==> config.mk <==
export PLATFORM = asap7
export DESIGN_NAME = button_event_fifo
export DESIGN_NICKNAME = d
export VERILOG_FILES = /design/src/rtl/button_event_fifo.sv
export SDC_FILE = /design/constraint.sdc
export NUM_CORES = 1
export LEC_CHECK = 0
export BUFFER_PORTS_ARGS = -buffer_cell BUFx2_ASAP7_75t_R
export CAP_MARGIN = 25
export CELL_PAD_IN_SITES_DETAIL_PLACEMENT = 1
export CELL_PAD_IN_SITES_GLOBAL_PLACEMENT = 1
export CORE_ASPECT_RATIO = 1.2
export CORE_MARGIN = 1.2
export CORE_UTILIZATION = 45
export CORNER = WC
export DETAILED_ROUTE_END_ITERATION = 6
export PLACE_DENSITY = 0.75
export SLEW_MARGIN = 20
export SYNTH_ARGS = -nofsm -noshare
export SYNTH_HDL_FRONTEND = slang
export SYNTH_SLANG_ARGS = --single-unit
==> constraint.sdc <==
# times in ps, capacitances in fF
create_clock -name clk -period 1160 [get_ports clk]
set_input_delay 116 -clock clk [delete_from_list [all_inputs] [get_ports clk]]
set_output_delay 116 -clock clk [all_outputs]
set_load 2 [all_outputs]
==> src/rtl/button_event_fifo.sv <==
// Press-event collector: per-button pending bits, a fixed-priority serialiser
// and a small first-word-fall-through FIFO drained with a valid/ready handshake.

module btn_pend_cell (
    input  logic clk,
    input  logic rst,
    input  logic pulse,
    input  logic push,
    output logic pend,
    output logic lost
);
    // A new press landing on the edge this bit is pushed re-arms it rather than being lost
    assign lost = pulse & pend & ~push;

    always_ff @(posedge clk) begin
        if (rst) pend <= 1'b0;
        else     pend <= pulse | (pend & ~push);
    end
endmodule

module button_event_fifo #(
    parameter int NUM_BTN = 4,
    parameter int DEPTH   = 8,
    parameter int PTR_W   = 3,
    localparam int CODE_W = (NUM_BTN > 1) ? $clog2(NUM_BTN) : 1
) (
    input  logic               clk,
    input  logic               rst,
    input  logic [NUM_BTN-1:0] pb_pulse,
    output logic               ev_valid,
    output logic [CODE_W-1:0]  ev_code,
    input  logic               ev_ready,
    output logic [PTR_W:0]     ev_count,
    output logic               overflow,
    input  logic               clr_overflow
);
    logic [NUM_BTN-1:0] pending;
    logic [NUM_BTN-1:0] lost;
    logic [NUM_BTN-1:0] push_sel;
    logic [CODE_W-1:0]  push_code;
    logic [PTR_W-1:0]   wr_ptr;
    logic [PTR_W-1:0]   rd_ptr;
    logic [CODE_W-1:0]  mem [DEPTH];
    logic               full;
    logic               push;
    logic               pop;

    assign full     = (ev_count == (PTR_W+1)'(DEPTH));
    assign ev_valid = (ev_count != '0);
    assign pop      = ev_valid & ev_ready;
    // A full FIFO still accepts a push when the head leaves on the same edge
    assign push     = (|pending) & (~full | pop);
    assign ev_code  = ev_valid ? mem[rd_ptr] : '0;

    always_comb begin
        push_code = '0;
        for (int i = NUM_BTN - 1; i >= 0; i--) begin
            if (pending[i]) push_code = CODE_W'(i);
        end
        push_sel = '0;
        if (push) push_sel = pending & (~pending + NUM_BTN'(1));
    end

    for (genvar i = 0; i < NUM_BTN; i++) begin : g_btn
        btn_pend_cell u_cell (
            .clk   (clk),
            .rst   (rst),
            .pulse (pb_pulse[i]),
            .push  (push_sel[i]),
            .pend  (pending[i]),
            .lost  (lost[i])
        );
    end

    always_ff @(posedge clk) begin
        if (push) mem[wr_ptr] <= push_code;
    end

    always_ff @(posedge clk) begin
        if (rst) begin
            wr_ptr   <= '0;
            rd_ptr   <= '0;
            ev_count <= '0;
            overflow <= 1'b0;
        end else begin
            if (push) wr_ptr <= wr_ptr + PTR_W'(1);
            if (pop)  rd_ptr <= rd_ptr + PTR_W'(1);
            if (push && !pop)      ev_count <= ev_count + (PTR_W+1)'(1);
            else if (pop && !push) ev_count <= ev_count - (PTR_W+1)'(1);
            if (|lost)             overflow <= 1'b1;
            else if (clr_overflow) overflow <= 1'b0;
        end
    end
endmodule

==> out/metrics.yaml, run 1 <==
outcome:
  status: "finished, final reports clean"
pwr:
  p_switching_mw: 0.03465
  powerDensity_nw_per_um2: 3553
  power.total_mw: 0.1019
  peakVddDrop_mv: 0.7749
  pwr-share-seq_pct: 46.8
  pwr-share-clk_pct: 16.7
  cell_internal_pwr_mw: 0.06694
  comb_power_share_pct: 36.5
  power_leakage_nw: 318.4
  p_sw_share_pct: 34.00
floorplan:
  die-height_um: 10.70
  num_rows: 30
  ios: 16
  fp.dieArea_um2: 99.76
  initial_utilization_pct: 46.56
  coreArea_um2: 55.55
  die_w_um: 9.320
clock_network:
  clock_tree.buffer_depth: 2
  h-tree-depth: 2
  cts_hold_buf: 0
  clock_sinks: 34
  numCtsBuffers: 5
  post_cts_resized: 0
  cts_tree: "done"
  cts.root.buffer_cell: "BUFx2"
  clk_pin_slew_worst_paths_ps: 52
  cts_setup_buffers: 0
  clk_latency_ps: 78
drt:
  ant_nets: 0
  wl_per_cell_um: 1.674
  drt_iter0_drc: 32
  drcViolationCount: 0
  vias: 1768
  vias_per_cell: 6.270
  finalWirelength_um: 472
  firstDrtPassIters: 4
timing:
  skew_ps: 8.738
  min_period_ps: 559.2
  fin_crit_sh_pct: 48.20
  rsz0062_at_grt: "false"
  slew_headroom_pct: 36.33
  setup_viol: 0
  finalHoldWorstSlack_ps: 53.92
  worst_slew_pin_slew_ps: 203.7
  setup_tns_ps: 0
  finalHoldViolCount: 0
  worst_slack_ps: 600.8
  maxSlewViolCount: 0
  fmax_mhz: 1788
global_routing:
  grt_util_all_layers_pct: 6.123
  grt_max_degree: 17
  overflow: 0
  grt_first_pass_wirelength_um: 776
  grt_pass1_vias: 1738
finish:
  nets: 230
  synthToLayoutAreaGrowth_pct: 10.88
  finish.utilization_pct: 51.63
  diodes: 0
  fin_cells: 282
  final_area_um2: 28.68
  drive_above_1_share_pct: 28.38
worst_setup_path:
  critPathRequiredTime_ps: 1044
  r2r_setup_slack_ps: 670
  worst-path-max-fanout: 16
  crit_arrival_ps: 443
  endpoint: "ev_code[0]"
  startpoint_type: "flip-flop"
  rr_endpoint: "ev_count[2]"
  end_kind: "primary output"
  crit_type: "flip-flop to primary output"
  reg2reg_from: "ev_count[0]"
  timing.reg2reg.worst_path_depth: 7
logic_synthesis:
  synth_cell_types: 30
  yosysTopAreaCellShare_pct: 38.33
  ys_seq_area_share_pct: 38.33
  synth-seq-cells: 34
  syn-cell-area_um2: 25.87
  syn_nets: 214
  synth_area_leader_cell: "DFFHQNx1"
  yosysWarnings: 1
  synth_cells: 205
  synth_area_per_cell_um2: 0.1262
  yosys-top-cells-area: "DFFHQNx1 (38%), NAND2x1 (6.8%), AO21x1 (6.1%)"
min_path:
  hold_path.class: "input pin to flip-flop"
place:
  dp_cells: 270
  hpwl_um: 369.2
  placed_area_um2: 27.57
  dp_slack_ps: 664.6
  globalplace.congestion: 0.5289
  io_buffers: 15
flow_run:
  cap_violations: 0
-- cell type report --
type,count,area [µm²]
clock buffers,8,0.7582
well taps,60,1.750
inverters,27,1.181
flip-flops and latches,34,9.914
fillers,413,26.87
multi-input cells,134,13.63
repair buffers,19,1.443
-- power by group through the flow --
stage | Combinational (mW) | Clock [mW] | Sequential, mW
6_report | 0.0372 | 0.0170 | 0.0477
5_1_grt | 0.0392 | 0.0181 | 0.0484
4_1_cts | 0.0367 | 0.0172 | 0.0478
3_5_place_dp | 0.0366 | 0 | 0.0492
3_3_place_gp | 0.0359 | 0 | 0.0490
2_1_floorplan | 0.0365 | 0 | 0.0459
-- kinds of logic (layout without fill, tap and decap cells) --
kind of cell	after synthesis	after routing	synth area share, %
simple gates	78	78	27.79
compound gates	53	53	22.89
buf+inv	37	54	8.963
flops	34	34	38.33
xor+xnor	2	2	1.240
fa+ha+maj	1	1	0.7892
-- cell usage in the layout, fill, tap and decap left out, types with 9 or more instances in the layout --
cell type	n
BUFx2	21
AOI21x1	9
AND2x2	10
AO21x1	18
AND3x1	16
OA211x2	11
DFFHQNx1	34
OR3x1	9
NAND2x1	20
INVx1	27
-- critical path, cell delays in order, from the launching register on --
cell,delay (ps)
DFFHQNx1,170
NAND2x1,28
OA211x2,65
OR3x1,45
AND3x1,26
BUFx2,32
-- worst min-delay path by stage --
stage / startpoint / endpoint / slack (ps) / depth (start not counted)
2_1_floorplan: mem[1][1] / mem[1][1] / 76 / 1
3_3_place_gp: mem[3][1] / mem[3][1] / 79 / 1
3_5_place_dp: mem[3][1] / mem[3][1] / 79 / 1
4_1_cts: rst / ev_count[3] / 52 / 2
5_1_grt: rst / ev_count[3] / 49 / 2
6_report: rst / ev_count[3] / 54 / 2
-- sequential cells by signal, summed over array words and instances, names as in the netlist, named ones only --
name and flops:
overflow 1, wr_ptr 3, ev_count 4, mem 16
g_btn.u_cell.pend 4, rd_ptr 3
-- Yosys cell counts --
master,count
AO21x1,18
XOR2x2,1
AND3x2,2
BUFx4f,1
AOI21x1,9
OR4x1,1
AND2x2,10
NAND3x1,1
OR3x1,9
OR2x2,1
BUFx2,4
XNOR2x2,1
OA21x2,2
NOR2x1,7
NAND2x1,20
OAI21x1,7
DFFHQNx1,34
BUFx6f,5
AO22x1,1
AO32x1,1
FAx1,1
AOI211x1,2
OA31x2,1
OA222x2,1
AND4x2,4
INVx1,27
OR4x2,2
AND4x1,5
AND3x1,16
OA211x2,11
-- routing by layer --
layer	track usage, %	wire length [µm]	up-vias
M1	-	-	732
M2	10.84	169	977
M3	14.34	268	47
M4	2.321	23	12
M5	1.974	10	0
M6	0	0	0
M7	0	0	-
(Power assumes the default switching activity.)
==> run 2, diff against run 1 <==
--- a/config.mk
+++ b/config.mk
@@ -5,16 +5,17 @@
 export SDC_FILE = /design/constraint.sdc
 export NUM_CORES = 1
 export LEC_CHECK = 0
+export ABC_AREA = 1
 export BUFFER_PORTS_ARGS = -buffer_cell BUFx2_ASAP7_75t_R
 export CAP_MARGIN = 25
 export CELL_PAD_IN_SITES_DETAIL_PLACEMENT = 1
 export CELL_PAD_IN_SITES_GLOBAL_PLACEMENT = 1
 export CORE_ASPECT_RATIO = 1.2
 export CORE_MARGIN = 1.2
-export CORE_UTILIZATION = 45
+export CORE_UTILIZATION = 42
 export CORNER = WC
 export DETAILED_ROUTE_END_ITERATION = 6
-export PLACE_DENSITY = 0.75
+export PLACE_DENSITY = 0.73
 export SLEW_MARGIN = 20
 export SYNTH_ARGS = -nofsm -noshare
 export SYNTH_HDL_FRONTEND = slang
==> constraint.sdc (replaced) <==
# times in ps, capacitances in fF
create_clock -name clk -period 452 [get_ports clk]
set_input_delay 45.2 -clock clk [delete_from_list [all_inputs] [get_ports clk]]
set_output_delay 45.2 -clock clk [all_outputs]
set_load 2 [all_outputs]
==> run 2 against run 1 <==
Register-to-register slack lost 630 ps. Count of clock-buffer cells in the layout down 1. Non-clock buffer count grew 8. Core utilization is 0.89 points higher. Synthesized area decreased by 1.9%. Flip-flop and latch count is the same. Final cell count rose by 3.9%. Synthesized cell count down 2.0%. Highest routed layer unchanged.
==> out/metrics.yaml, run 2 <==
logic_synthesis:
  syn_nets: 210  # -1.9%
  async_flop_share_pct: 0  # unchanged
  synth-seq-cells: 34  # unchanged
  synth_cell_types: 21  # -30%
  synthTopCellsByCount: "AO21x1 (34), DFFHQNx1 (34), INVx1 (25), NOR2x1 (22), AOI21x1 (21)"
  yosys-top-cells-area: "DFFHQNx1 (39%), AO21x1 (12%), AOI21x1 (9.7%)"
  ys.flop_type: "DFFHQNx1"
  syn-cell-area_um2: 25.37  # -1.9%
  ys_seq_area_share_pct: 39.08  # +0.75 points
  synth_area_leader_cell: "DFFHQNx1"
  synth_area_per_cell_um2: 0.1262  # about the same
  synth_cells: 201  # -2.0%
  yosysTopAreaCellShare_pct: 39.08  # +0.75 points
  yosysWarnings: 1  # unchanged
clock_network:
  clock_tree.buffer_depth: 2  # unchanged
  clk_pin_slew_worst_paths_ps: 48  # -3 ps
  clock_sinks: 34  # unchanged
  cts_tree: "done"
  cts.root.buffer_cell: "BUFx2"
  post_cts_resized: 0  # unchanged
  clk_latency_ps: 75  # -2 ps
  cts_hold_buf: 0  # unchanged
  cts_setup_buffers: 0  # unchanged
  numCtsBuffers: 5  # unchanged
  h-tree-depth: 2  # unchanged
pwr:
  peakVddDrop_mv: 1.624  # +110%
  power.total_mw: 0.2887  # +180%
  power_leakage_nw: 324.3  # +1.9%
  powerDensity_nw_per_um2: 9669  # +170%
worst_setup_path:
  critPathRequiredTime_ps: 407  # -637 ps
  slowest_delay_ps: 108  # -62 ps
  end_kind: "primary output"
  worst_path_max_delay_cell: "DFFHQNx1"
  crit_chain: "INVx1 > AO21x1 > AO21x1 > AO21x1 > AOI21x1 > BUFx2"
  cpMostUsedCell: "AO21x1"
  cp_num_buf_inv: 2  # +1
  crit_type: "flip-flop to primary output"
  worst-path-max-fanout: 5  # -11
  startpoint_type: "flip-flop"
  cp_top_family: "compound AO/OA/AOI/OAI gates"
  crit_arrival_ps: 386  # -57 ps
drt:
  firstDrtPassIters: 3  # -1
  drcViolationCount: 0  # unchanged
  finalWirelength_um: 452  # -4.2%
  vias: 1670  # -5.5%
  vias_per_cell: 5.700  # -9.1%
  wl_per_cell_um: 1.543  # -7.8%
  drt_iter0_drc: 19  # -41%
  ant_nets: 0  # unchanged
finish:
  largest_reg_flops: 16  # unchanged
  largest_register: "mem"
  nets: 242  # +5.2%
  diodes: 0  # unchanged
  drive_above_1_share_pct: 23.18  # -5.2 points
  finish.utilization_pct: 52.51  # +0.89 points
  final_area_um2: 29.86  # +4.1%
  synthToLayoutAreaGrowth_pct: 17.70
  largestRegisters: "mem: 16 flops, ev_count: 4 flops, g_btn.u_cell.pend: 4 flops"
  final_cell_mix: "AO21x1 (34), DFFHQNx1 (34), BUFx2 (32)"
timing:
  slew_headroom_pct: 54.74  # +18 points
  fin_crit_sh_pct: 95.50
  setup_tns_ps: 0  # unchanged
  fmax_mhz: 2317
  worst_slack_ps: 20.35  # -580.5 ps
  skew_ps: 7.873  # -0.8645 ps
  finalHoldViolCount: 0  # unchanged
  min_period_ps: 431.6
  setup_viol: 0  # unchanged
  rsz0062_at_grt: "false"
  maxSlewViolCount: 0  # unchanged
  worst_slew_pin_slew_ps: 144.8  # -58.92 ps
floorplan:
  coreArea_um2: 56.86  # +2.4%
  die_w_um: 9.494  # +1.9%
  initial_utilization_pct: 44.62  # -1.9 points
  ios: 16  # unchanged
  num_rows: 30  # unchanged
  die-height_um: 10.91  # +2.0%
  fp.dieArea_um2: 103.6  # +3.9%
global_routing:
  grt_max_degree: 11  # -6
  grt_first_pass_wirelength_um: 799  # +3.0%
  overflow: 0  # unchanged
  grt_pass1_vias: 1804  # +3.8%
  grt_util_all_layers_pct: 5.901  # -0.22 points
outcome:
  status: "finished, final reports clean"
place:
  hpwl_um: 390.1  # +5.7%
  io_buffers: 15  # unchanged
  globalplace.congestion: 0.5372  # +1.6%
  placed_area_um2: 28.87  # +4.7%
  dp_slack_ps: 41.91  # -622.7 ps
min_path:
  hold_path.class: "input pin to flip-flop"
flow_run:
  cap_violations: 0  # unchanged
==> run 2: cell count changes in the layout (fill, tap and decap cells not counted), moves of 5 or more <==
| cell | previous run | this run |
|---|---|---|
| NOR2x1 | 7 | 22 |
| BUFx2 | 21 | 32 |
| AO21x1 | 18 | 34 |
| NAND2x1 | 20 | 15 |
| AOI21x1 | 9 | 21 |
| OA211x2 | 11 | 0 |
| OAI21x1 | 7 | 13 |
| NAND2x2 | 0 | 5 |
| AND3x1 | 16 | 7 |
| AND2x2 | 10 | 5 |
| OR3x1 | 9 | 3 |
==> run 2: metal layers <==
| metal | wire [µm] | up-vias | track usage, % |
|---|---|---|---|
| M1 | - | 720 | - |
| M2 | 160 | 904 | 10.66 |
| M3 | 260 | 33 | 13.95 |
| M4 | 16 | 13 | 1.759 |
| M5 | 14 | 0 | 1.779 |
| M6 | 0 | 0 | 0 |
| M7 | 0 | - | 0 |
==> run 2: tightest hold or removal path, stage by stage <==
cell	delay (ps)
BUFx2	23
INVx1	19
AOI21x1	18
==> run 2: cell families (layout without fill, tap and decap cells) <==
kind of cell / after synthesis / count (layout) / synth area share, %
compound gates: 69 / 69 / 27.76
simple gates: 69 / 69 / 27.13
buf+inv: 28 / 60 / 5.230
fa+ha+maj: 1 / 1 / 0.8046
flops: 34 / 34 / 39.08
==> run 2: cell type report <==
| type | instances | area (µm²) |
|---|---|---|
| Timing Repair Buffer | 27 | 1.968 |
| Fill cell | 416 | 27.00 |
| Sequential cell | 34 | 9.914 |
| Inverter | 26 | 1.196 |
| Clock buffer | 7 | 0.7727 |
| Multi-Input combinational cell | 139 | 14.26 |
| Tap cell | 60 | 1.750 |
==> run 2: metrics by stage <==
step,hold WS (ps),instances
after CTS,1.283,290
after global placement,76.11,283
after global routing,3.506,293
after floorplan,59.96,201
after detailed placement,76.82,283
final,5.526,293
==> run 2: power breakdown <==
| group | switching, mW | internal, mW | leakage, nW |
|---|---|---|---|
| sequential | 0.0175 | 0.106 | 99.0 |
| combinational | 0.0663 | 0.0529 | 212 |
| clock | 0.0222 | 0.0233 | 13.2 |
==> run 2: final timing paths <==
path,startpoint,end,slack [ps],depth (start not counted)
setup / recovery,flip-flop,ev_code[0],20,6
hold / removal,pb_pulse[0],g_btn[0].u_cell.pend,6,3
setup reg to reg,ev_count[1],mem[3][0],38,9
hold reg to reg,mem[3][0],mem[3][0],76,1
==> run 3, diff against run 2 <==
--- a/config.mk
+++ b/config.mk
@@ -5,7 +5,6 @@
 export SDC_FILE = /design/constraint.sdc
 export NUM_CORES = 1
 export LEC_CHECK = 0
-export ABC_AREA = 1
 export BUFFER_PORTS_ARGS = -buffer_cell BUFx2_ASAP7_75t_R
 export CAP_MARGIN = 25
 export CELL_PAD_IN_SITES_DETAIL_PLACEMENT = 1
@@ -14,6 +13,7 @@
 export CORE_MARGIN = 1.2
 export CORE_UTILIZATION = 42
 export CORNER = WC
+export CTS_BUF_LIST = BUFx16f_ASAP7_75t_R
 export DETAILED_ROUTE_END_ITERATION = 6
 export PLACE_DENSITY = 0.73
 export SLEW_MARGIN = 20
==> run 3 against run 2 <==
Core utilization fell by 1.6 points. Via count rose by 7.6%. Clock power rose by 97%. Sequential share of layout area fell by 0.29 points. Count of clock-buffer cells in the layout fell by 2. Hold slack improved by 11 ps. Register-to-register slack got worse by 22 ps. Final cell count fell by 1.0%. Flip-flop and latch count did not move. Die area rose by 1.5%. Combinational power fell by 11%. First-iteration DRC count rose by 5.3%. Critical path type is now flip-flop to flip-flop. Largest power group unchanged. Highest routed layer unchanged.
==> out/metrics.yaml, run 3 (synthesis gave the netlist of run 1 again) <==
outcome:
  status: "finished, final reports clean"
drt:
  drt_iter0_drc: 20  # +1
  wl_m4_um: 27  # +69%
  vias_per_cell: 6.197  # +8.7%
  vias: 1797  # +7.6%
  drcViolationCount: 0  # unchanged
  drt-m2-wl_um: 174  # +8.8%
  firstDrtPassIters: 3  # unchanged
  finalWirelength_um: 490  # +8.4%
  m3_length_um: 278  # +6.9%
  ant_nets: 0  # unchanged
  wl_per_cell_um: 1.690  # +9.5%
finish:
  final_common_cell: "DFFHQNx1"
  n_fill_cell: 412  # -0.96%
  nets: 236  # -2.5%
  largestRegisters: "mem: 16 flops, ev_count: 4 flops, g_btn.u_cell.pend: 4 flops"
  final_cell_mix: "DFFHQNx1 (34), INVx1 (28), BUFx2 (25)"
  largest_reg_flops: 16  # unchanged
  drive_above_1_share_pct: 29.82  # +6.6 points
  largest_register: "mem"
  diodes: 0  # unchanged
  synthToLayoutAreaGrowth_pct: 16.46
clock_network:
  clock_sinks: 34  # unchanged
  clk_pin_slew_worst_paths_ps: 14  # -34 ps
  h-tree-depth: 2  # unchanged
  clock_tree.buffer_depth: 2  # unchanged
  numCtsBuffers: 5  # unchanged
  post_cts_resized: 0  # unchanged
  cts.root.buffer_cell: "BUFx16f"
  cts_setup_buffers: 0  # unchanged
  cts_tree: "done"
  cts_hold_buf: 0  # unchanged
  clk_latency_ps: 54  # -21 ps
worst_setup_path:
  worst-path-max-fanout: 6  # +1
  end_kind: "flip-flop"
  reg2reg_from: "ev_count[0]"
  critPathRequiredTime_ps: 499  # +92 ps
  slowest_delay_ps: 98  # -10 ps
  r2r_setup_slack_ps: 16  # -22 ps
  crit_arrival_ps: 483  # +96 ps
  rr_endpoint: "ev_count[2]"
  crit_chain: "AND4x2 > OA222x2 > FAx1 > INVx1 > OR3x1 > NOR2x1 > OR4x2"
  crit_type: "flip-flop to flip-flop"
  startpoint_type: "flip-flop"
  worst_path_max_delay_cell: "DFFHQNx1"
  timing.reg2reg.worst_path_depth: 7  # -2
floorplan:
  ios: 16  # unchanged
  num_rows: 31  # +3.3%
  initial_utilization_pct: 43.68  # -0.93 points
  coreArea_um2: 59.21  # +4.1%
  fp.dieArea_um2: 105.2  # +1.5%
  die_w_um: 9.563  # +0.73%
  die-height_um: 11.00  # +0.76%
timing:
  finalHoldWorstSlack_ps: 16.54  # +11.01 ps
  worst_slew_pin_slew_ps: 164.7  # +19.84 ps
  slew_headroom_pct: 48.54  # -6.2 points
  min_period_ps: 435.8  # +4.124 ps
  fin_crit_sh_pct: 96.41  # +0.91 points
  setup_viol: 0  # unchanged
  skew_ps: 3.089  # -4.785 ps
  setup_tns_ps: 0  # unchanged
  fmax_mhz: 2295  # -0.95%
  maxSlewViolCount: 0  # unchanged
  rsz0062_at_grt: "false"
  finalHoldViolCount: 0  # unchanged
flow_run:
  cap_violations: 0  # unchanged
global_routing:
  grt_max_degree: 17  # +6
  grt_util_all_layers_pct: 6.129  # +0.23 points
  grt_first_pass_wirelength_um: 830  # +3.9%
  overflow: 0  # unchanged
  grt_pass1_vias: 1827  # +1.3%
pwr:
  peakVddDrop_mv: 3.337  # +110%
  powerDensity_nw_per_um2: 10390  # +7.5%
  power_leakage_nw: 348.2  # +7.4%
min_path:
  holdPathEnd: "ev_count[3]"
  holdPathStages: 2  # -1
  hold_path.class: "input pin to flip-flop"
  min_from: "rst"
place:
  io_buffers: 15  # unchanged
  hpwl_um: 382.8  # -1.9%
  globalplace.congestion: 0.5166  # -3.8%
==> run 3: changes by cell type in the layout (fill, tap and decap cells not counted), moves of 6 or more <==
cell and change:
NOR2x1 -15, AOI21x1 -12, BUFx2 -7, AO21x1 -16
AND3x1 +9, OR3x1 +6, OA211x2 +11, OAI21x1 -6
==> run 3: layout make-up <==
class                   instances  area (µm²)  area share [%]
multi-input cells             134       13.63           45.26
flip-flops and latches         34       9.914           32.91
repair buffers                 25       1.823           6.050
well taps                      62       1.808           6.002
clock buffers                   5       1.604           5.324
inverters                      27       1.181           3.921
clock inverters                 3      0.1604          0.5324
==> run 3: through the flow <==
step	total power [mW]	area [µm²]	worst slack (ps)	util, %	cells
after floorplan	0.2111	25.86	0.2196	-	205
after global placement	0.2223	28.36	36.03	47.89	282
after detailed placement	0.2258	28.36	20.55	47.89	282
after CTS	0.3154	30.12	17.16	50.87	290
after global routing	0.3246	30.12	1.688	50.87	290
final	0.3130	30.12	16.23	50.87	290
==> run 3: metal layers <==
layer | track usage (%) | part of all wire [%]
M7 | 0 | 0
M4 | 2.096 | 5.5
M3 | 13.80 | 57
M6 | 0 | 0
M2 | 11.81 | 36
M5 | 1.665 | 1.8
==> run 3: worst max-delay path by stage <==
| stage | to | cells after the start | from | slack [ps] |
|---|---|---|---|---|
| final | ev_count[2] | 7 | ev_count[0] | 16 |
| after global routing | ev_count[2] | 7 | ev_count[0] | 2 |
| after global placement | ev_count[2] | 7 | ev_count[0] | 36 |
| after detailed placement | ev_count[2] | 7 | ev_count[0] | 21 |
| after CTS | ev_count[2] | 7 | ev_count[0] | 17 |
| after floorplan | ev_count[2] | 9 | ev_count[0] | 0.2 |
==> run 3: worst max-delay path: cells and delay by family (launching register included) <==
family                   cells  cell delay [ps]
AND/OR/NAND/NOR              4              182
flip-flops                   1               98
AO/OA/AOI/OAI                1               72
adder cells (fa/ha/maj)      1               46
buffers and inverters        1               28
==> run 3: where the power goes <==
group | internal [mW] | total (mW) | switching [mW] | leakage, nW
Clock | 0.0607 | 0.0895 | 0.0287 | 37.1
Sequential | 0.103 | 0.117 | 0.0138 | 98.5
Combinational | 0.0521 | 0.106 | 0.0540 | 213
